This run uses the IHP SG13G2 PDK with a modified .lib file. The gates' delay, capacitance and power values were changed, so the results differ from those of the original IHP SG13G2. The other PDK files (.lef, .gds, wire RC) are unchanged.

### src/rtl/ProcTypes.sv
// ProcTypes: memory function, load/store unit state and alignment helper.
package ProcTypes;
    typedef enum logic [2:0] {Lb, Lh, Lw, Lbu, Lhu, Sb, Sh, Sw} MemFunc;
    typedef enum logic [2:0] {IDLE, ISSUE, SETTLE, WAIT, RESP} LsuState;

    function automatic logic is_misaligned(input MemFunc f, input logic [1:0] a);
        return ((f inside {Lh, Lhu, Sh}) && a[0]) || ((f inside {Lw, Sw}) && a != 2'b00);
    endfunction
endpackage

### src/rtl/mem.sv
// mem: data memory bus access width encoding.
package mem;
    typedef enum logic [1:0] {BYTE, WORD, DWORD} width;
endpackage

### src/rtl/load_extend.sv
// load_extend: sign/zero extension of raw memory data for each load function.
module load_extend
    import ProcTypes::*;
(
    input  MemFunc      i_func,
    input  logic [31:0] i_raw,
    output logic [31:0] o_ext
);
    assign o_ext = i_func == Lb  ? {{24{i_raw[7]}}, i_raw[7:0]} :
                   i_func == Lbu ? {24'h0, i_raw[7:0]} :
                   i_func == Lh  ? {{16{i_raw[15]}}, i_raw[15:0]} :
                   i_func == Lhu ? {16'h0, i_raw[15:0]} : i_raw;
endmodule

### src/rtl/load_store_unit.sv
// load_store_unit: single-outstanding load/store stage driving the data memory bus.
module load_store_unit
    import ProcTypes::*;
    import mem::*;
#(
    parameter int unsigned TIMEOUT_CYCLES = 1024
) (
    input  logic        clk_in,
    input  logic        rst_in,
    input  logic        req_valid,
    output logic        req_ready,
    input  MemFunc      req_func,
    input  logic [31:0] req_addr,
    input  logic [31:0] req_data,
    input  logic [4:0]  req_dst,
    output logic [31:0] mem_addr,
    output width        mem_width,
    output logic        mem_dispatch_read,
    output logic        mem_dispatch_write,
    output logic [31:0] mem_write_data,
    input  logic [31:0] mem_read_data,
    input  logic        mem_busy,
    output logic        resp_valid,
    input  logic        resp_ready,
    output logic [4:0]  resp_dst,
    output logic [31:0] resp_data,
    output logic        resp_err,
    output logic [31:0] perf_loads,
    output logic [31:0] perf_stores
);
    LsuState     r_state, w_state_nxt;
    MemFunc      r_func;
    logic [31:0] r_addr, r_data, r_wait_cnt, w_ext, w_wdata;
    logic [4:0]  r_dst;
    logic        w_store, w_mis, w_issue, w_done, w_timeout;
    width        w_width;

    load_extend u_ext (.i_func(r_func), .i_raw(mem_read_data), .o_ext(w_ext));

    assign req_ready  = r_state == IDLE;
    assign resp_valid = r_state == RESP;

    always_comb begin
        w_store   = r_func inside {Sb, Sh, Sw};
        w_mis     = is_misaligned(r_func, r_addr[1:0]);
        w_width   = (r_func inside {Lb, Lbu, Sb}) ? BYTE : (r_func inside {Lh, Lhu, Sh}) ? WORD : DWORD;
        w_wdata   = w_width == BYTE ? {24'h0, r_data[7:0]} : w_width == WORD ? {16'h0, r_data[15:0]} : r_data;
        w_issue   = r_state == ISSUE && !w_mis && !mem_busy;
        w_done    = r_state == WAIT && !mem_busy;
        // completion has priority over a timeout in the same cycle
        w_timeout = r_state == WAIT && mem_busy && TIMEOUT_CYCLES != 0 && r_wait_cnt + 32'd1 >= TIMEOUT_CYCLES;
        w_state_nxt = r_state;
        case (r_state)
            IDLE:    w_state_nxt = req_valid ? ISSUE : IDLE;
            ISSUE:   w_state_nxt = w_mis ? RESP : mem_busy ? ISSUE : SETTLE;
            SETTLE:  w_state_nxt = WAIT;
            WAIT:    w_state_nxt = (w_done || w_timeout) ? RESP : WAIT;
            RESP:    w_state_nxt = resp_ready ? IDLE : RESP;
            default: w_state_nxt = IDLE;
        endcase
    end

    always_ff @(posedge clk_in or posedge rst_in) begin
        if (rst_in) r_state <= IDLE;
        else r_state <= w_state_nxt;
    end

    always_ff @(posedge clk_in or posedge rst_in) begin
        if (rst_in) begin
            r_func             <= Lb;
            r_addr             <= '0;
            r_data             <= '0;
            r_dst              <= '0;
            r_wait_cnt         <= '0;
            mem_addr           <= '0;
            mem_width          <= BYTE;
            mem_dispatch_read  <= 1'b0;
            mem_dispatch_write <= 1'b0;
            mem_write_data     <= '0;
            resp_dst           <= '0;
            resp_data          <= '0;
            resp_err           <= 1'b0;
            perf_loads         <= '0;
            perf_stores        <= '0;
        end else begin
            if (r_state == IDLE && req_valid) begin
                r_func <= req_func;
                r_addr <= req_addr;
                r_data <= req_data;
                r_dst  <= req_dst;
            end
            mem_dispatch_read  <= w_issue && !w_store;
            mem_dispatch_write <= w_issue && w_store;
            if (w_issue) begin
                mem_addr       <= r_addr;
                mem_width      <= w_width;
                mem_write_data <= w_wdata;
            end
            r_wait_cnt <= r_state == WAIT ? r_wait_cnt + 32'd1 : '0;
            if ((r_state == ISSUE && w_mis) || w_timeout) begin
                resp_err  <= 1'b1;
                resp_data <= '0;
                resp_dst  <= '0;
            end
            if (w_done) begin
                resp_err  <= 1'b0;
                resp_data <= w_store ? '0 : w_ext;
                resp_dst  <= w_store ? '0 : r_dst;
                if (w_store) perf_stores <= perf_stores + 32'd1;
                else perf_loads <= perf_loads + 32'd1;
            end
        end
    end
endmodule
### config.mk
export PLATFORM = ihp-sg13g2
export DESIGN_NAME = load_store_unit
export DESIGN_NICKNAME = d
export VERILOG_FILES = /design/src/rtl/ProcTypes.sv /design/src/rtl/mem.sv /design/src/rtl/load_extend.sv /design/src/rtl/load_store_unit.sv
export SDC_FILE = /design/constraint.sdc
export NUM_CORES = 1
export LEC_CHECK = 0
export BUFFER_PORTS_ARGS = -buffer_cell sg13g2_buf_4
export CAP_MARGIN = 10
export CORE_ASPECT_RATIO = 1.75
export CORE_UTILIZATION = 40
export DETAILED_ROUTE_END_ITERATION = 10
export LIB_FILES = /design/modified/sg13g2_stdcell_typ_1p20V_25C.lib
export MAX_ROUTING_LAYER = Metal4
export PLACE_DENSITY = 0.64
export SYNTH_ARGS = -nofsm -noshare
export SYNTH_HDL_FRONTEND = slang
export SYNTH_SLANG_ARGS = --single-unit
### constraint.sdc
create_clock -name clk_in -period 38.1 [get_ports clk_in]
set_input_delay 3.81 -clock clk_in [delete_from_list [all_inputs] [get_ports clk_in]]
set_output_delay 3.81 -clock clk_in [all_outputs]
set_load 0.005 [all_outputs]
### ihp-sg13g2_excerpts/config.mk
# Some lines of ihp-sg13g2/config.mk
# A value set with ?= is a default, which the design's own settings replace.
export DONT_USE_CELLS += \
sg13g2_lgcp_1 \
sg13g2_sighold \
sg13g2_slgcp_1 \
sg13g2_dfrbp_2
export IO_PLACER_V ?= Metal2
export IO_PLACER_H ?= Metal3
export CORE_MARGIN ?= 17.5
export PLACE_DENSITY ?= 0.65
export MIN_ROUTING_LAYER    ?= Metal2
export MAX_ROUTING_LAYER    ?= Metal5
### ihp-sg13g2_excerpts/tech.lef
# Some lines of ihp-sg13g2/lef/sg13g2_tech.lef
LAYER Metal1
  TYPE ROUTING ;
  DIRECTION HORIZONTAL ;
  PITCH 0.42 ;
  WIDTH 0.16 ;
END Metal1
LAYER Metal2
  TYPE ROUTING ;
  DIRECTION VERTICAL ;
  PITCH 0.48 ;
  WIDTH 0.20 ;
END Metal2
LAYER Metal3
  TYPE ROUTING ;
  DIRECTION HORIZONTAL ;
  PITCH 0.42 ;
  WIDTH 0.20 ;
END Metal3
LAYER Metal4
  TYPE ROUTING ;
  DIRECTION VERTICAL ;
  PITCH 0.48 ;
  WIDTH 0.20 ;
END Metal4
LAYER Metal5
  TYPE ROUTING ;
  DIRECTION HORIZONTAL ;
  PITCH 0.42 ;
  WIDTH 0.20 ;
END Metal5
# Some lines of ihp-sg13g2/lef/sg13g2_stdcell.lef
SITE CoreSite
  CLASS CORE ;
  SIZE 0.48 BY 3.78 ;
END CoreSite
### ihp-sg13g2_excerpts/setRC.tcl
# Some lines of ihp-sg13g2/setRC.tcl
# Resistance in kohm and capacitance in pF, per um of wire. Final timing uses extracted values instead.
set_layer_rc -layer Metal2 -resistance 2.53519E-03 -capacitance 1.69121E-04
set_layer_rc -layer Metal3 -resistance 1.54329E-03 -capacitance 1.82832E-04
set_layer_rc -layer Metal4 -resistance 6.31424E-04 -capacitance 1.66454E-04
set_layer_rc -layer Metal5 -resistance 6.84051E-04 -capacitance 8.57431E-05
set_wire_rc -signal -resistance 2.07259E-03 -capacitance 1.73072E-04
set_wire_rc -clock -resistance 2.48603E-03 -capacitance 1.44812E-04
### ihp-sg13g2_excerpts/modified/cells.lib
/* modified .lib: these are not the original PDK's values */
/* An excerpt, not the whole library; the values are the modified ones that the flow read. It holds,
   for a selection of cell families, the type with the most total area after synthesis (run 1). It
   also covers part of the worst setup path after synthesis (run 1). Some of that path's arcs have
   their delay table, with only the index points near the path's slews and loads. Of an arc's
   conditions, only those that set its delay on the path are kept. The other tables are samples, cut
   to their first index points. Other cells, attributes and tables are omitted. */
/* /design/modified/sg13g2_stdcell_typ_1p20V_25C.lib (modified) */
library (sg13g2_stdcell_typ_1p20V_25C) {
  delay_model : table_lookup;
  capacitive_load_unit (1,pf);
  leakage_power_unit : "1pW";
  time_unit : "1ns";
  voltage_unit : "1V";
  nom_voltage : 1.2;
  power_lut_template (POWER_7x7ds1) {
    variable_1 : input_transition_time;
    variable_2 : total_output_net_capacitance;
  }
  lu_table_template (TIMING_DELAY_7x7ds1) {
    variable_1 : input_net_transition;
    variable_2 : total_output_net_capacitance;
  }
  power_lut_template (passive_POWER_7x1ds1) {
    variable_1 : input_transition_time;
  }
  cell (sg13g2_a21o_1) {
    area : 12.7008;
    pin (X) {
      direction : "output";
      function : "((A1*A2)+B1)";
      timing () {
        related_pin : "A2";
        timing_sense : positive_unate;
        timing_type : combinational;
        when : "!B1";
        cell_rise (TIMING_DELAY_7x7ds1) {
          index_1 ("0.0186, 0.0966");
          index_2 ("0.001, 0.0234");
          values ( \
            "0.149903, 0.274842", \
            "0.208702, 0.334392" \
          );
        }
      }
    }
    pin (A1) {
      direction : "input";
      capacitance : 0.00288063;
    }
    pin (A2) {
      direction : "input";
      capacitance : 0.00297578;
    }
    pin (B1) {
      direction : "input";
      capacitance : 0.00278953;
    }
  }
  cell (sg13g2_a22oi_1) {
    area : 10.8486;
    cell_leakage_power : 215.241;
    pin (Y) {
      direction : "output";
      function : "!((A1*A2)+(B1*B2))";
    }
    pin (A1) {
      direction : "input";
      capacitance : 0.00328983;
    }
    pin (A2) {
      direction : "input";
      capacitance : 0.00328143;
    }
    pin (B1) {
      direction : "input";
      capacitance : 0.00322014;
    }
    pin (B2) {
      direction : "input";
      capacitance : 0.00319631;
    }
  }
  cell (sg13g2_and2_1) {
    area : 9.072;
    pin (X) {
      direction : "output";
      function : "(A*B)";
      timing () {
        related_pin : "B";
        timing_sense : positive_unate;
        timing_type : combinational;
        cell_rise (TIMING_DELAY_7x7ds1) {
          index_1 ("0.0966, 0.174, 0.3294");
          index_2 ("0.001, 0.0234");
          values ( \
            "0.2056, 0.346256", \
            "0.248177, 0.391254", \
            "0.309593, 0.457768" \
          );
        }
      }
    }
    pin (A) {
      direction : "input";
      capacitance : 0.00325448;
    }
    pin (B) {
      direction : "input";
      capacitance : 0.00324623;
    }
  }
  cell (sg13g2_and4_1) {
    area : 14.5152;
    cell_leakage_power : 253.688;
    pin (X) {
      direction : "output";
      function : "(A*B*C*D)";
    }
    pin (A) {
      direction : "input";
      capacitance : 0.00303331;
    }
    pin (B) {
      direction : "input";
      capacitance : 0.00319461;
    }
    pin (C) {
      direction : "input";
      capacitance : 0.00318872;
    }
    pin (D) {
      direction : "input";
      capacitance : 0.00319891;
    }
  }
  cell (sg13g2_buf_1) {
    area : 7.2576;
    cell_leakage_power : 185.333;
    pin (X) {
      direction : "output";
      function : "A";
    }
    pin (A) {
      direction : "input";
      capacitance : 0.00305558;
    }
  }
  cell (sg13g2_buf_2) {
    area : 9.072;
    pin (X) {
      direction : "output";
      function : "A";
      timing () {
        related_pin : "A";
        timing_sense : positive_unate;
        timing_type : combinational;
        cell_rise (TIMING_DELAY_7x7ds1) {
          index_1 ("0.0186, 0.0966, 0.174");
          index_2 ("0.001, 0.0468, 0.078");
          values ( \
            "0.0644785, 0.145132, 0.195462", \
            "0.107535, 0.189431, 0.239706", \
            "0.135393, 0.218993, 0.269345" \
          );
        }
      }
    }
    pin (A) {
      direction : "input";
      capacitance : 0.003536;
    }
  }
  cell (sg13g2_dfrbpq_1) {
    area : 48.9888;
    cell_leakage_power : 1056.77;
    pin (Q) {
      direction : "output";
      function : "IQ";
      timing () {
        related_pin : "CLK";
        timing_sense : non_unate;
        timing_type : rising_edge;
        cell_rise (TIMING_DELAY_7x7ds1) {
          index_1 ("0.0186, 0.0966");
          index_2 ("0.001, 0.0234, 0.039");
          values ( \
            "0.215711, 0.305747, 0.365523", \
            "0.267559, 0.358389, 0.418325" \
          );
        }
      }
    }
    pin (CLK) {
      direction : "input";
      capacitance : 0.00362828;
      internal_power () {
        rise_power (passive_POWER_7x1ds1) {
          index_1 ("0.0186, 0.0966, 0.174");
          values ( \
            "0.0082851, 0.00799537, 0.00801517" \
          );
        }
      }
    }
    pin (D) {
      direction : "input";
      capacitance : 0.0018597;
    }
    pin (RESET_B) {
      direction : "input";
      capacitance : 0.00666352;
    }
    ff (IQ,IQN) {
      clear : "RESET_B'";
      clocked_on : "CLK";
      next_state : "D";
    }
  }
  cell (sg13g2_inv_1) {
    area : 5.4432;
    cell_leakage_power : 153.728;
    pin (Y) {
      direction : "output";
      function : "!(A)";
    }
    pin (A) {
      direction : "input";
      capacitance : 0.00272408;
    }
  }
  cell (sg13g2_inv_2) {
    area : 7.2576;
    pin (Y) {
      direction : "output";
      function : "!(A)";
      timing () {
        related_pin : "A";
        timing_sense : negative_unate;
        timing_type : combinational;
        cell_fall (TIMING_DELAY_7x7ds1) {
          index_1 ("0.0186, 0.0966, 0.174");
          index_2 ("0.001, 0.0468, 0.078");
          values ( \
            "0.0337405, 0.13975, 0.207004", \
            "0.0667253, 0.228636, 0.302328", \
            "0.0837763, 0.29482, 0.381443" \
          );
        }
      }
    }
    pin (A) {
      direction : "input";
      capacitance : 0.00539114;
    }
  }
  cell (sg13g2_mux2_1) {
    area : 18.144;
    cell_leakage_power : 431.093;
    pin (X) {
      direction : "output";
      function : "(!S*A0)+(S*A1)";
      timing () {
        related_pin : "A0";
        timing_sense : positive_unate;
        timing_type : combinational;
        cell_rise (TIMING_DELAY_7x7ds1) {
          index_1 ("0.0186, 0.0966");
          index_2 ("0.001, 0.0234");
          values ( \
            "0.0956479, 0.181146", \
            "0.138643, 0.224544" \
          );
        }
      }
      internal_power () {
        related_pin : "S";
        rise_power (POWER_7x7ds1) {
          index_1 ("0.0186, 0.0966, 0.174");
          index_2 ("0.001, 0.0234, 0.039");
          values ( \
            "0.00698911, 0.00728217, 0.00730335", \
            "0.00691878, 0.00719698, 0.00724195", \
            "0.00689476, 0.00711844, 0.00716587" \
          );
        }
      }
    }
    pin (A0) {
      direction : "input";
      capacitance : 0.00392058;
    }
    pin (A1) {
      direction : "input";
      capacitance : 0.0040673;
    }
    pin (S) {
      direction : "input";
      capacitance : 0.00712094;
    }
  }
  cell (sg13g2_nand4_1) {
    area : 10.8864;
    cell_leakage_power : 152.925;
    pin (Y) {
      direction : "output";
      function : "!(A*B*C*D)";
      timing () {
        related_pin : "A";
        timing_sense : negative_unate;
        timing_type : combinational;
        cell_rise (TIMING_DELAY_7x7ds1) {
          index_1 ("0.0186, 0.0966");
          index_2 ("0.001, 0.0234");
          values ( \
            "0.0324327, 0.107995", \
            "0.0625051, 0.159458" \
          );
        }
      }
    }
    pin (A) {
      direction : "input";
      capacitance : 0.00381847;
    }
    pin (B) {
      direction : "input";
      capacitance : 0.00400375;
    }
    pin (C) {
      direction : "input";
      capacitance : 0.00402866;
    }
    pin (D) {
      direction : "input";
      capacitance : 0.00398912;
    }
  }
  cell (sg13g2_nor2_1) {
    area : 7.2576;
    cell_leakage_power : 116.093;
    pin (Y) {
      direction : "output";
      function : "!(A+B)";
    }
    pin (A) {
      direction : "input";
      capacitance : 0.00301027;
    }
    pin (B) {
      direction : "input";
      capacitance : 0.00288987;
    }
  }
  cell (sg13g2_nor4_1) {
    area : 10.8864;
    pin (Y) {
      direction : "output";
      function : "!(A+B+C+D)";
      timing () {
        related_pin : "C";
        timing_sense : negative_unate;
        timing_type : combinational;
        cell_rise (TIMING_DELAY_7x7ds1) {
          index_1 ("0.0966, 0.174");
          index_2 ("0.001, 0.0234, 0.039");
          values ( \
            "0.15682, 0.503599, 0.740891", \
            "0.178726, 0.53518, 0.772656" \
          );
        }
      }
    }
    pin (A) {
      direction : "input";
      capacitance : 0.00295688;
    }
    pin (B) {
      direction : "input";
      capacitance : 0.00297297;
    }
    pin (C) {
      direction : "input";
      capacitance : 0.00294261;
    }
    pin (D) {
      direction : "input";
      capacitance : 0.00280426;
    }
  }
  cell (sg13g2_o21ai_1) {
    area : 9.072;
    cell_leakage_power : 246.948;
    pin (Y) {
      direction : "output";
      function : "!((A1+A2)*B1)";
      timing () {
        related_pin : "A1";
        timing_sense : negative_unate;
        timing_type : combinational;
        cell_rise (TIMING_DELAY_7x7ds1) {
          index_1 ("0.0186, 0.0966, 0.174");
          index_2 ("0.001, 0.0234, 0.039");
          values ( \
            "0.0775361, 0.259407, 0.383941", \
            "0.110604, 0.296997, 0.42186", \
            "0.132105, 0.329167, 0.454487" \
          );
        }
      }
    }
    pin (A1) {
      direction : "input";
      capacitance : 0.00482132;
    }
    pin (A2) {
      direction : "input";
      capacitance : 0.00477706;
    }
    pin (B1) {
      direction : "input";
      capacitance : 0.00458977;
    }
  }
  cell (sg13g2_or3_1) {
    area : 12.7008;
    cell_leakage_power : 263.354;
    pin (X) {
      direction : "output";
      function : "(A+B+C)";
      timing () {
        related_pin : "A";
        timing_sense : positive_unate;
        timing_type : combinational;
        cell_rise (TIMING_DELAY_7x7ds1) {
          index_1 ("0.0186, 0.0966, 0.174");
          index_2 ("0.001, 0.0234");
          values ( \
            "0.0974802, 0.199617", \
            "0.159217, 0.26195", \
            "0.201191, 0.305573" \
          );
        }
      }
    }
    pin (A) {
      direction : "input";
      capacitance : 0.00303525;
    }
    pin (B) {
      direction : "input";
      capacitance : 0.00295733;
    }
    pin (C) {
      direction : "input";
      capacitance : 0.0028116;
    }
  }
  cell (sg13g2_xnor2_1) {
    area : 14.5152;
    cell_leakage_power : 346.685;
    pin (Y) {
      direction : "output";
      function : "!(A^B)";
      timing () {
        related_pin : "A";
        timing_sense : non_unate;
        timing_type : combinational;
        cell_rise (TIMING_DELAY_7x7ds1) {
          index_1 ("0.0186, 0.0966");
          index_2 ("0.001, 0.0234");
          values ( \
            "0.0592917, 0.203192", \
            "0.0893122, 0.238255" \
          );
        }
      }
      internal_power () {
        related_pin : "B";
        rise_power (POWER_7x7ds1) {
          index_1 ("0.0186, 0.0966, 0.174");
          index_2 ("0.001, 0.0234");
          values ( \
            "0.00875013, 0.00871376", \
            "0.00837922, 0.00855263", \
            "0.00838536, 0.00856797" \
          );
        }
      }
    }
    pin (A) {
      direction : "input";
      capacitance : 0.00730833;
    }
    pin (B) {
      direction : "input";
      capacitance : 0.0066148;
    }
  }
}
Results with the modified .lib:
The excerpt's cells in the synthesized netlist (run 1)
{"cell_type": "dfrbpq_1", "n": 277, "area_um2": 13569.9}
{"cell_type": "mux2_1", "n": 124, "area_um2": 2249.9}
{"cell_type": "xnor2_1", "n": 53, "area_um2": 769.3}
{"cell_type": "nand4_1", "n": 62, "area_um2": 675.0}
{"cell_type": "o21ai_1", "n": 69, "area_um2": 626.0}
{"cell_type": "a22oi_1", "n": 46, "area_um2": 499.0}
{"cell_type": "buf_1", "n": 57, "area_um2": 413.7}
{"cell_type": "nor2_1", "n": 52, "area_um2": 377.4}
{"cell_type": "a21o_1", "n": 18, "area_um2": 228.6}
{"cell_type": "inv_1", "n": 40, "area_um2": 217.7}
{"cell_type": "and4_1", "n": 12, "area_um2": 174.2}
{"cell_type": "nor4_1", "n": 13, "area_um2": 141.5}
{"cell_type": "buf_2", "n": 15, "area_um2": 136.1}
{"cell_type": "and2_1", "n": 14, "area_um2": 127.0}
{"cell_type": "or3_1", "n": 4, "area_um2": 50.8}
{"cell_type": "inv_2", "n": 1, "area_um2": 7.3}
{"cell_type": "other types (19)", "n": 218, "area_um2": 2351.5}
{"cell_type": "all cells", "n": 1075, "area_um2": 22614.8}

Slew, load and delay along the worst setup path after synthesis (run 1)
Ideal clock, no wire load.
{"block": "synth_path_start", "kind": "input to register", "port_arrival_ns": 3.8100}
{"cell_type": "buf_2", "arc": "A -> X", "edges": "fall -> fall", "input_slew_ns": 0.0000, "fanout": 9, "output_load_pF": 0.0298, "cell_delay_ns": 0.1046}
{"cell_type": "nor2b_1", "arc": "A -> Y", "edges": "fall -> rise", "input_slew_ns": 0.0656, "fanout": 3, "output_load_pF": 0.0094, "cell_delay_ns": 0.1309}
{"cell_type": "and2_1", "arc": "B -> X", "edges": "rise -> rise", "input_slew_ns": 0.1311, "fanout": 1, "output_load_pF": 0.0052, "cell_delay_ns": 0.2512}
{"cell_type": "buf_4", "arc": "A -> X", "edges": "rise -> rise", "input_slew_ns": 0.0756, "fanout": 10, "output_load_pF": 0.0357, "cell_delay_ns": 0.1495}
{"cell_type": "inv_2", "arc": "A -> Y", "edges": "rise -> fall", "input_slew_ns": 0.0618, "fanout": 9, "output_load_pF": 0.0390, "cell_delay_ns": 0.1657}
{"cell_type": "nor4_1", "arc": "C -> Y", "edges": "fall -> rise", "input_slew_ns": 0.1381, "fanout": 1, "output_load_pF": 0.0036, "cell_delay_ns": 0.2093}
{"cell_type": "buf_2", "arc": "A -> X", "edges": "rise -> rise", "input_slew_ns": 0.1719, "fanout": 8, "output_load_pF": 0.0248, "cell_delay_ns": 0.1780}
{"cell_type": "buf_2", "arc": "A -> X", "edges": "rise -> rise", "input_slew_ns": 0.0754, "fanout": 10, "output_load_pF": 0.0301, "cell_delay_ns": 0.1476}
{"cell_type": "a21o_1", "arc": "A2 -> X", "edges": "rise -> rise", "input_slew_ns": 0.0836, "fanout": 1, "output_load_pF": 0.0018, "cell_delay_ns": 0.2036}
{"block": "synth_path_end", "arrival_time_ns": 5.3504, "required_ns": 37.9296, "setup_slack_ns": 32.5792}

Results with the modified .lib:
==> results.ini, run 1 <==
[power_and_ir_drop]
pwr-share-clk_pct = 27.6
power_density_nw_per_um2 = 30.5
switchingPower_uw = 264
pwr-share-seq_pct = 48.9
peakVddDrop_mv = 0.985
swShare_pct = 29.6
power_uw = 889
power.leakage_uw = 2.93
p_int_uw = 623
pwr-share-comb_pct = 23.5

[cells_and_area]
n_antenna_cell = 0
nNetsFinal = 1561
final_util_pct = 52.5
synthToLayoutAreaGrowth_pct = 28.8
final_layout_size_suffix_gt1_share_pct = 23.1

[logic_synthesis]
synth_common_cells = dfrbpq_1, mux2_1, o21ai_1
synth_top_area_share_pct = 60.0
ys.flop_type = dfrbpq_1
synth_warnings = 1
yosys-top-cells-area = dfrbpq_1, mux2_1, xnor2_1, nand4_1, o21ai_1
yosysSeqAreaShare_pct = 60.0
synth_area_um2 = 22600
synth_cells = 1075
ys_types = 35
syn-num-nets = 1184
synth_area_leader_cell = dfrbpq_1
syn_avg_cell_area_um2 = 21.0
synth.most_common_cell = dfrbpq_1
postSynthRegisterBits = 277

[route]
ant_nets = 0
drt-pass1-iter-count = 5
drtIter0Drc = 440
num_vias = 9103
via_per_inst = 6.25
wl_per_cell_um = 32.6
wl_um = 47500
drc = 0

[global_route]
antenna_found_initial = 0
grt_pass1_wl_um = 71500
overflow = 0
grt_usage_pct = 11.4
grt_pass1_vias = 9506
grt_max_degree = 9

[run_status]
status = completed

[worst_hold_path]
min_path_type = register to register
min_from = perf_loads[31]$_DFFE_PP0P_

[placed_design]
gp_congestion = 0.685
dp_hpwl_um = 38000
port_buffers = 280

[clock_network]
clock_latency_ns = 0.36
root_buffer = buf_16
cts_tree = built
cts_setup_buffers = 0
cts_resized = 0
clock_path_buffers = 3
htreeDepth = 3
clock_sinks = 277
clk_pin_slew_ns = 0.03
cts-hold-fix-buffers = 0
cts_made_buffers = 44

[die]
dieArea_um2 = 75100
start_util_pct = 40.8
fp.dieW_um = 215
io-pin-count = 281
num_rows = 82
core_area_um2 = 55500
die_h_um = 350
taps = 0

[worst_setup_path]
worstReg2RegStart = r_func[2]$_DFFE_PP0P_
critPathTopFamily = buffers and inverters
crit_buf_inv = 5
cpMaxStageDelayCell = and2_1
cp_max_fo = 8
crit_top_cell = buf_1
worstSetupStartpointType = input port
end_kind = register
slowest_delay_ns = 0.46
crit_type = input port to register
crit_start = mem_busy
crit_required_ns = 38.27
crit_path_cell_trace = buf_4 -> nor2b_1 -> and2_1 -> nand2_1 -> buf_1 -> buf_1 -> buf_1 -> buf_1 -> mux2_1
critical_path_arrival_ns = 6.31

[timing]
period_share_pct = 16.1
hold_ws_ns = 0.398
setup_tns_ns = 0
tightest_slew_ns = 0.817
maxSlewViolCount = 0
setup_viol = 0
fin_crit_ns = 6.14
hold_violations = 0
skew_ns = 0.0162
max_slew_margin_pct = 67.4
fmax_mhz = 163
drv_fanout = 0
grt_setup_unrepaired = no

[job]
maxCapViolCount = 0

## cells in the final DEF, fill, tap and decap left out, drive strengths merged
cell type	count
buf	461
dfrbpq	277
mux2	124
o21ai	69
nand4	62
xnor2	53
nor2	53
a22oi	46
nand3	45
xor2	41
inv	41
nand2	38
a21oi	23
nor3	19
nand2b	18
a21o	18
nor4	16
and2	14
and4	13
and3	7
nor2b	5
or3	4
nand3b	3
or2	3
a221oi	2
or4	1
## cell type report
cell class                      count  area, um2
Fill cell                        2971      26400
Sequential cell                   277      13600
Multi-Input combinational cell    677       8080
Timing Repair Buffer              411       5020
Clock buffer                       50       2250
Inverter                           41        225
## through the flow
stage / setup WS (ns) / instance area (um2) / std cells
floorplan: 21.41 / 22600 / 1075
global placement: 31.74 / 26900 / 1406
detailed placement: 31.63 / 26900 / 1406
CTS: 32.01 / 29100 / 1456
global route: 31.78 / 29100 / 1456
finish: 31.96 / 29100 / 1456
## worst register-to-register path, stage by stage, from the launching register on
cell and delay, ns:
dfrbpq_1 0.31, buf_1 0.28, nor2_1 0.23, o21ai_1 0.24
nand3_1 0.45, nand2_1 0.39, buf_1 0.24, buf_1 0.33
buf_1 0.39, buf_1 0.38, mux2_1 0.29
## sequential cells by signal, summed over array words and instances, names as in the netlist
name,flops
mem_addr,32
mem_write_data,32
perf_loads,32
perf_stores,32
r_addr,32
r_data,32
r_wait_cnt,32
resp_data,32
r_dst,5
resp_dst,5
r_func,3
r_state,3
mem_width,2
mem_dispatch_read,1
mem_dispatch_write,1
resp_err,1
## power by group through the flow
stage          clock network [uW]  logic, uW  registers, uW
6_report                      246        209            435
5_1_grt                       257        231            444
4_1_cts                       247        212            437
3_5_place_dp                    0        213            438
3_3_place_gp                    0        208            438
2_1_floorplan                   0        127            435
## final timing paths
| check | to | slack (ns) | depth (start not counted) |
|---|---|---|---|
| min in group asynchronous | mem_addr[7]$_DFFE_PP0P_ | 3.93 | 2 |
| max reg2reg | mem_write_data[5]$_DFFE_PP0P_ | 34.39 | 10 |
| min | perf_loads[31]$_DFFE_PP0P_ | 0.40 | 1 |
| max | mem_write_data[5]$_DFFE_PP0P_ | 31.96 | 9 |
| max in group asynchronous | r_addr[15]$_DFFE_PP0P_ | 32.14 | 8 |
| min reg2reg | perf_loads[31]$_DFFE_PP0P_ | 0.40 | 1 |
## logic make-up (layout without fill, tap and decap cells)
group                     after synthesis  count (layout)  share of synthesized area (%)
xor gates and xnor gates               94              94                           6.03
and+or+nand+nor                       301             301                           12.7
muxes                                 124             124                           9.95
buffers and inverters                 121             502                           4.25
AOI/OAI and AO/OA                     158             158                           7.06
DFF                                   277             277                           60.0
## layer usage
metal / track usage (%) / up-vias / wire (um)
Metal3: 13.4 / 146 / 21900
Metal2: 20.4 / 4165 / 24900
Metal1: - / 4792 / -
Metal4: 0.0229 / 0 / 731
Metal5: - / - / 0
No activity file was read; power rests on OpenSTA's default activity.
==> inputs of run 2 (changes only) <==
ABC_AREA = 1   (was unset)
PLACE_DENSITY = 0.67   (was 0.64)
clock period = 5.6 ns   (was 38.1 ns; I/O delays follow)
Results with the modified .lib:
==> results.ini, run 2 <==
[timing]
max_slew_margin_pct = 73.9  ; was 67.4%
hold_violations = 0  ; unchanged
grt_setup_unrepaired = no  ; unchanged
drv_fanout = 0  ; unchanged
fin_crit_ns = 4.92
setup_viol = 0  ; unchanged
fmax_mhz = 203
setup_tns_ns = 0  ; unchanged
period_share_pct = 87.8
hold_ws_ns = 0.410  ; was 0.398 ns
tightest_slew_ns = 0.655  ; was 0.817 ns
maxSlewViolCount = 0  ; unchanged
setup_ws_ns = 0.683  ; was 31.96 ns
skew_ns = 0.00684  ; was 0.0162 ns

[cells_and_area]
multiInputGateArea_um2 = 6750  ; was 8080 um2
layout_commonest_cell = buf_4  ; unchanged
synthToLayoutAreaGrowth_pct = 31.2  ; was 28.8%
nFillCells = 2830  ; was 2,971
n_antenna_cell = 0  ; unchanged
final_cell_mix = buf_4, dfrbpq_1, nand2_1, o21ai_1, inv_1  ; was buf_4, dfrbpq_1, buf_1, mux2_1, o21ai_1
nNetsFinal = 1705  ; was 1,561
final_layout_size_suffix_gt1_share_pct = 21.5  ; was 23.1%
regArea_um2 = 13600  ; unchanged

[global_route]
grt_pass1_wl_um = 67500  ; was 71,500 um
grt_max_degree = 9  ; unchanged
antenna_found_initial = 0  ; unchanged
overflow = 0  ; unchanged
grt_pass1_vias = 9566  ; was 9,506
grt_usage_pct = 11.3  ; was 11.4%

[worst_setup_path]
cpMaxStageDelayCell = nand4_1  ; was and2_1
slowest_delay_ns = 0.40  ; was 0.46 ns
crit_type = register to register  ; was input port to register
cp_max_fo = 8  ; unchanged
worstSetupStartpointType = register  ; was input port
critical_path_arrival_ns = 5.09  ; was 6.31 ns
crit_required_ns = 5.77  ; was 38.27 ns
crit_path_cell_trace = inv_2 -> nor3_2 -> nand4_1 -> nor3_2 -> nand4_1 -> nor3_2 -> nand4_1 -> nor3_2 -> nand4_1 -> nor3_2 -> nand3_1 -> nor2_2 -> xor2_1 -> nor2_1 -> nand2_1 -> nand2_2 -> buf_2 -> buf_1 -> nand3_1 -> nand2_1  ; was buf_4 -> nor2b_1 -> and2_1 -> nand2_1 -> buf_1 -> buf_1 -> buf_1 -> buf_1 -> mux2_1
end_kind = register  ; unchanged
crit_top_cell = nor3_2  ; was buf_1

[route]
ant_nets = 0  ; unchanged
num_vias = 8919  ; was 9,103
drtIter0Drc = 380  ; was 440
wl_per_cell_um = 27.4  ; was 32.6 um
drt-pass1-iter-count = 4  ; was 5
via_per_inst = 5.57  ; was 6.25
drc = 0  ; unchanged
wl_um = 43900  ; was 47,500 um

[clock_network]
clock_path_buffers = 3  ; unchanged
clk_pin_slew_ns = 0.03  ; about the same
cts_setup_buffers = 0  ; unchanged
clock_latency_ns = 0.35  ; was 0.36 ns
cts_tree = built  ; unchanged
htreeDepth = 3  ; unchanged
cts_made_buffers = 44  ; unchanged
cts-hold-fix-buffers = 0  ; unchanged
clock_sinks = 277  ; unchanged
cts_resized = 0  ; unchanged
root_buffer = buf_16  ; unchanged

[die]
io-pin-count = 281  ; unchanged
taps = 0  ; unchanged
num_rows = 80  ; was 82
dieArea_um2 = 72000  ; was 75,100 um2
core_area_um2 = 52800  ; was 55,500 um2
die_h_um = 342  ; was 350 um
start_util_pct = 40.8  ; about the same
fp.dieW_um = 210  ; was 215 um

[job]
maxCapViolCount = 0  ; unchanged

[power_and_ir_drop]
peakVddDrop_mv = 3.83  ; was 0.985 mV
power_density_nw_per_um2 = 208  ; was 30.5 nW/um2
power.leakage_uw = 2.75  ; was 2.93 uW
p_int_uw = 4110  ; was 623 uW
pwr-share-clk_pct = 28.0  ; was 27.6%
swShare_pct = 30.1  ; was 29.6%
pwr-share-comb_pct = 23.0  ; was 23.5%
pwr-share-seq_pct = 49.0  ; was 48.9%
switchingPower_uw = 1770  ; was 264 uW

[placed_design]
detailedPlace.worstSlack_ns = 0.713  ; was 31.63 ns
port_buffers = 280  ; unchanged
dp_hpwl_um = 35800  ; was 38,000 um
gp_congestion = 0.694  ; was 0.685

[logic_synthesis]
syn_avg_cell_area_um2 = 17.9  ; was 21.0 um2
synth_area_um2 = 21500  ; was 22,600 um2
ys_types = 26  ; was 35
yosysSeqAreaShare_pct = 63.0  ; was 60.0%
synth_common_cells = dfrbpq_1, nand2_1, o21ai_1  ; was dfrbpq_1, mux2_1, o21ai_1
yosys-top-cells-area = dfrbpq_1, nand2_1, o21ai_1, xnor2_1, inv_1  ; was dfrbpq_1, mux2_1, xnor2_1, nand4_1, o21ai_1
postSynthRegisterBits = 277  ; unchanged
ys.flop_type = dfrbpq_1  ; unchanged
synth_top_area_share_pct = 63.0  ; was 60.0%
synth_cells = 1206  ; was 1,075
synth.most_common_cell = dfrbpq_1  ; unchanged
synth_warnings = 1  ; unchanged
synth_area_leader_cell = dfrbpq_1  ; unchanged
syn-num-nets = 1315  ; was 1,184

[run_status]
status = completed  ; unchanged

[worst_hold_path]
min_path_type = register to register  ; unchanged

-- run 2: cell count changes in the layout (fill, tap and decap cells not counted), sizes merged, moves of 19 or more --
cell	change
nand2	+215
mux2	-104
inv	+98
o21ai	+77
nand4	-54
a22oi	-45
nor2	+28
xor2	-27
nand3	+19
nor2b	+19
-- run 2: stage by stage --
step / power, uW / instance area, um2 / std cells / utilization (%)
after floorplan: 3610 / 21500 / 1206 / -
after global placement: 4250 / 26000 / 1550 / 49.2
after detailed placement: 4280 / 26000 / 1550 / 49.2
after CTS: 5950 / 28300 / 1600 / 53.5
after global routing: 6200 / 28300 / 1600 / 53.5
final: 5890 / 28300 / 1600 / 53.5
-- run 2: power groups by stage --
stage | clock, uW | sequential [uW] | combinational [uW]
2_1_floorplan | 0 | 2850 | 760
5_1_grt | 1740 | 2940 | 1520
6_report | 1650 | 2890 | 1360
4_1_cts | 1670 | 2900 | 1380
3_3_place_gp | 0 | 2910 | 1340
3_5_place_dp | 0 | 2910 | 1380
-- run 2: layer usage --
| metal | GRT usage (%) | wire, um |
|---|---|---|
| Metal2 | 21.5 | 25100 |
| Metal3 | 12.1 | 18500 |
| Metal4 | 0 | 289 |
| Metal5 | - | 0 |
-- run 2: final timing paths --
path | start | end | slack (ns) | depth (start not counted)
max reg2reg | r_wait_cnt[2]$_DFF_PP0_ | resp_data[23]$_DFFE_PP0P_ | 0.68 | 20
min | perf_loads[31]$_DFFE_PP0P_ | perf_loads[31]$_DFFE_PP0P_ | 0.41 | 1
max in group asynchronous | rst_in | mem_write_data[8]$_DFFE_PP0P_ | 3.53 | 7
min in group asynchronous | rst_in | r_wait_cnt[25]$_DFF_PP0_ | 0.77 | 3
min reg2reg | perf_loads[31]$_DFFE_PP0P_ | perf_loads[31]$_DFFE_PP0P_ | 0.41 | 1
max | r_wait_cnt[2]$_DFF_PP0_ | resp_data[23]$_DFFE_PP0P_ | 0.68 | 20
-- run 2: critical path, delay by kind of cell, from the launching register on --
kind | cells | cell delay (ns)
XOR/XNOR | 1 | 0.11
buffers and inverters | 3 | 0.51
flip-flops | 1 | 0.27
AND/OR/NAND/NOR | 16 | 3.82
-- run 2: area by class of cell --
class / count / area share (%)
Sequential cell: 277 / 48.0
Multi-Input combinational cell: 735 / 23.9
Timing Repair Buffer: 399 / 17.4
Clock buffer: 50 / 7.95
Inverter: 139 / 2.71
-- run 2: cell families after synthesis --
logic type | synth area share [%]
XOR/XNOR | 5.26
AO/OA/AOI/OAI | 7.29
buffers and inverters | 5.64
AND/OR/NAND/NOR | 17.1
flip-flops | 63.0
multiplexers | 1.68
==> inputs of run 3 (changes only) <==
MAX_ROUTING_LAYER = unset   (was Metal4)
SYNTH_HIERARCHICAL = 1   (was unset)
Results with the modified .lib:
==> results.ini, run 3 <==
[run_status]
status = completed  ; unchanged

[placed_design]
port_buffers = 280  ; unchanged
place_area_um2 = 26400  ; was 26,000 um2
dp_hpwl_um = 36400  ; was 35,800 um
detailedPlace.worstSlack_ns = 0.953  ; was 0.713 ns
gp_congestion = 0.547  ; was 0.694

[global_route]
grt_pass1_vias = 9312  ; was 9,566
antenna_found_initial = 0  ; unchanged
use_metal4_pct = 0  ; unchanged
grt_pass1_wl_um = 68100  ; was 67,500 um
grtUsagemetal3_pct = 11.7  ; was 12.1%
overflow = 0  ; unchanged
grt_max_degree = 9  ; unchanged
grt_usage_pct = 8.16  ; was 11.3%
metal2_usage_pct = 22.1  ; was 21.5%
top_usage_layer = Metal2  ; unchanged

[timing]
period_share_pct = 83.3  ; was 87.8%
maxSlewViolCount = 0  ; unchanged
fin_crit_ns = 4.66  ; was 4.92 ns
setup_tns_ns = 0  ; unchanged
setup_ws_ns = 0.936  ; was 0.683 ns
drv_fanout = 0  ; unchanged
fmax_mhz = 214  ; was 203 MHz
setup_viol = 0  ; unchanged
skew_ns = 0.00771  ; was 0.00684 ns
tightest_slew_ns = 0.535  ; was 0.655 ns
hold_violations = 0  ; unchanged
grt_setup_unrepaired = no  ; unchanged
max_slew_margin_pct = 78.7  ; was 73.9%

[logic_synthesis]
yosys-top-cells-area = dfrbpq_1, nand2_1, o21ai_1, xnor2_1, nand3_1  ; was dfrbpq_1, nand2_1, o21ai_1, xnor2_1, inv_1
ys.flop_type = dfrbpq_1  ; unchanged
synth_top_area_share_pct = 61.7  ; was 63.0%
syn-num-nets = 1326  ; was 1,315
postSynthRegisterBits = 277  ; unchanged
synth_area_um2 = 22000  ; was 21,500 um2
synth_area_leader_cell = dfrbpq_1  ; unchanged
synth.most_common_cell = dfrbpq_1  ; unchanged
yosysSeqAreaShare_pct = 61.7  ; was 63.0%
synth_common_cells = dfrbpq_1, nand2_1, o21ai_1  ; unchanged
syn_avg_cell_area_um2 = 18.1  ; was 17.9 um2
ys_types = 29  ; was 26
synth_cells = 1217  ; was 1,206
synth_warnings = 4  ; was 1

[power_and_ir_drop]
power_density_nw_per_um2 = 207  ; was 208 nW/um2
peakVddDrop_mv = 6.54  ; was 3.83 mV
power.leakage_uw = 2.83  ; was 2.75 uW

[worst_setup_path]
crit_required_ns = 5.78  ; was 5.77 ns
r2r_cells = 19  ; was 20
critical_path_arrival_ns = 4.84  ; was 5.09 ns
crit_type = register to register  ; unchanged
worstSetupStartpointType = register  ; unchanged
end_kind = register  ; unchanged
cp_max_fo = 8  ; unchanged

[route]
drt-pass1-iter-count = 5  ; was 4
wl_per_cell_um = 28.2  ; was 27.4 um
metal4_length_um = 1110  ; was 289 um
wl_um = 45200  ; was 43,900 um
route.metal3.wl_um = 18200  ; was 18,500 um
drtIter0Drc = 478  ; was 380
ant_nets = 0  ; unchanged
wl_metal2_um = 25800  ; was 25,100 um
via_per_inst = 5.67  ; was 5.57
drc = 0  ; unchanged
num_vias = 9096  ; was 8,919

[cells_and_area]
final_layout_size_suffix_gt1_share_pct = 24.6  ; was 21.5%
nNetsFinal = 1709  ; was 1,705
n_antenna_cell = 0  ; unchanged
final_util_pct = 52.9  ; was 53.5%
synthToLayoutAreaGrowth_pct = 30.0  ; was 31.2%
layout_commonest_cell = buf_4  ; unchanged
fin_area_um2 = 28600  ; was 28,300 um2
final_cell_mix = buf_4, dfrbpq_1, nand2_1, o21ai_1  ; was buf_4, dfrbpq_1, nand2_1, o21ai_1, inv_1
nFillCells = 2949  ; was 2,830

[clock_network]
cts_made_buffers = 44  ; unchanged
cts_tree = built  ; unchanged
cts-hold-fix-buffers = 0  ; unchanged
htreeDepth = 3  ; unchanged
clock_sinks = 277  ; unchanged
clock_path_buffers = 3  ; unchanged
root_buffer = buf_16  ; unchanged
cts_resized = 0  ; unchanged
clk_pin_slew_ns = 0.03  ; about the same
cts_setup_buffers = 0  ; unchanged
clock_latency_ns = 0.35  ; about the same

[die]
taps = 0  ; unchanged
fp.dieW_um = 212  ; was 210 um
core_area_um2 = 54100  ; was 52,800 um2
num_rows = 81  ; was 80
die_h_um = 345  ; was 342 um
start_util_pct = 40.7  ; was 40.8%
io-pin-count = 281  ; unchanged
dieArea_um2 = 73300  ; was 72,000 um2

[worst_hold_path]
min_path_type = register to register  ; unchanged
holdPathStages = 1  ; unchanged

[job]
maxCapViolCount = 0  ; unchanged

run 3: layout make-up:
| cell class | count | area, um2 | area share, % |
|---|---|---|---|
| Clock buffer | 50 | 2250 | 7.85 |
| Inverter | 130 | 746 | 2.61 |
| Multi-Input combinational cell | 747 | 7110 | 24.8 |
| Sequential cell | 277 | 13600 | 47.4 |
| Timing Repair Buffer | 400 | 4940 | 17.3 |
run 3: layer usage:
| metal | vias up | share of wire (%) |
|---|---|---|
| Metal1 | 4872 | - |
| Metal2 | 4073 | 57 |
| Metal3 | 146 | 40 |
| Metal4 | 5 | 2.5 |
| Metal5 | - | 0.042 |
run 3: power by group:
| part | switching [uW] | internal, uW |
|---|---|---|
| sequential | 258 | 2630 |
| clock | 736 | 911 |
| combinational | 817 | 578 |
run 3: worst paths after layout:
path,from,end,slack (ns)
min in group asynchronous,rst_in,perf_loads[8]$_DFFE_PP0P_,0.56
min,perf_loads[31]$_DFFE_PP0P_,perf_loads[31]$_DFFE_PP0P_,0.40
max,r_wait_cnt[0]$_DFF_PP0_,resp_data[1]$_DFFE_PP0P_,0.94
min reg2reg,perf_loads[31]$_DFFE_PP0P_,perf_loads[31]$_DFFE_PP0P_,0.40
max in group asynchronous,rst_in,r_addr[12]$_DFFE_PP0P_,3.50
max reg2reg,r_wait_cnt[0]$_DFF_PP0_,resp_data[1]$_DFFE_PP0P_,0.94
run 3: cell families after synthesis:
group           synth area share (%)
buf+inv                         6.04
flops                           61.7
xor+xnor                        4.95
compound gates                  5.45
simple gates                    19.5
mux                             2.39
run 3: stage by stage:
stage / hold slack [ns] / std cells / power (uW)
floorplan: 0.372 / 1217 / 3670
global route: 0.372 / 1604 / 6230
finish: 0.398 / 1604 / 5930
detailed placement: 0.389 / 1554 / 4320
CTS: 0.374 / 1604 / 5990
global placement: 0.387 / 1554 / 4270
run 3: critical path, cell delays in order, from the launching register on:
cell	delay, ns
dfrbpq_1	0.30
nand3_1	0.19
nor3_2	0.23
nand4_1	0.25
nor3_2	0.22
nand4_1	0.27
nor3_2	0.24
nand4_1	0.28
nor3_2	0.30
nand4_1	0.43
nand2_1	0.15
nor2b_2	0.18
nand3_1	0.11
nor3_2	0.12
nand3_1	0.20
nand2_2	0.19
buf_1	0.30
buf_1	0.29
nand3_1	0.17
nand2_1	0.07
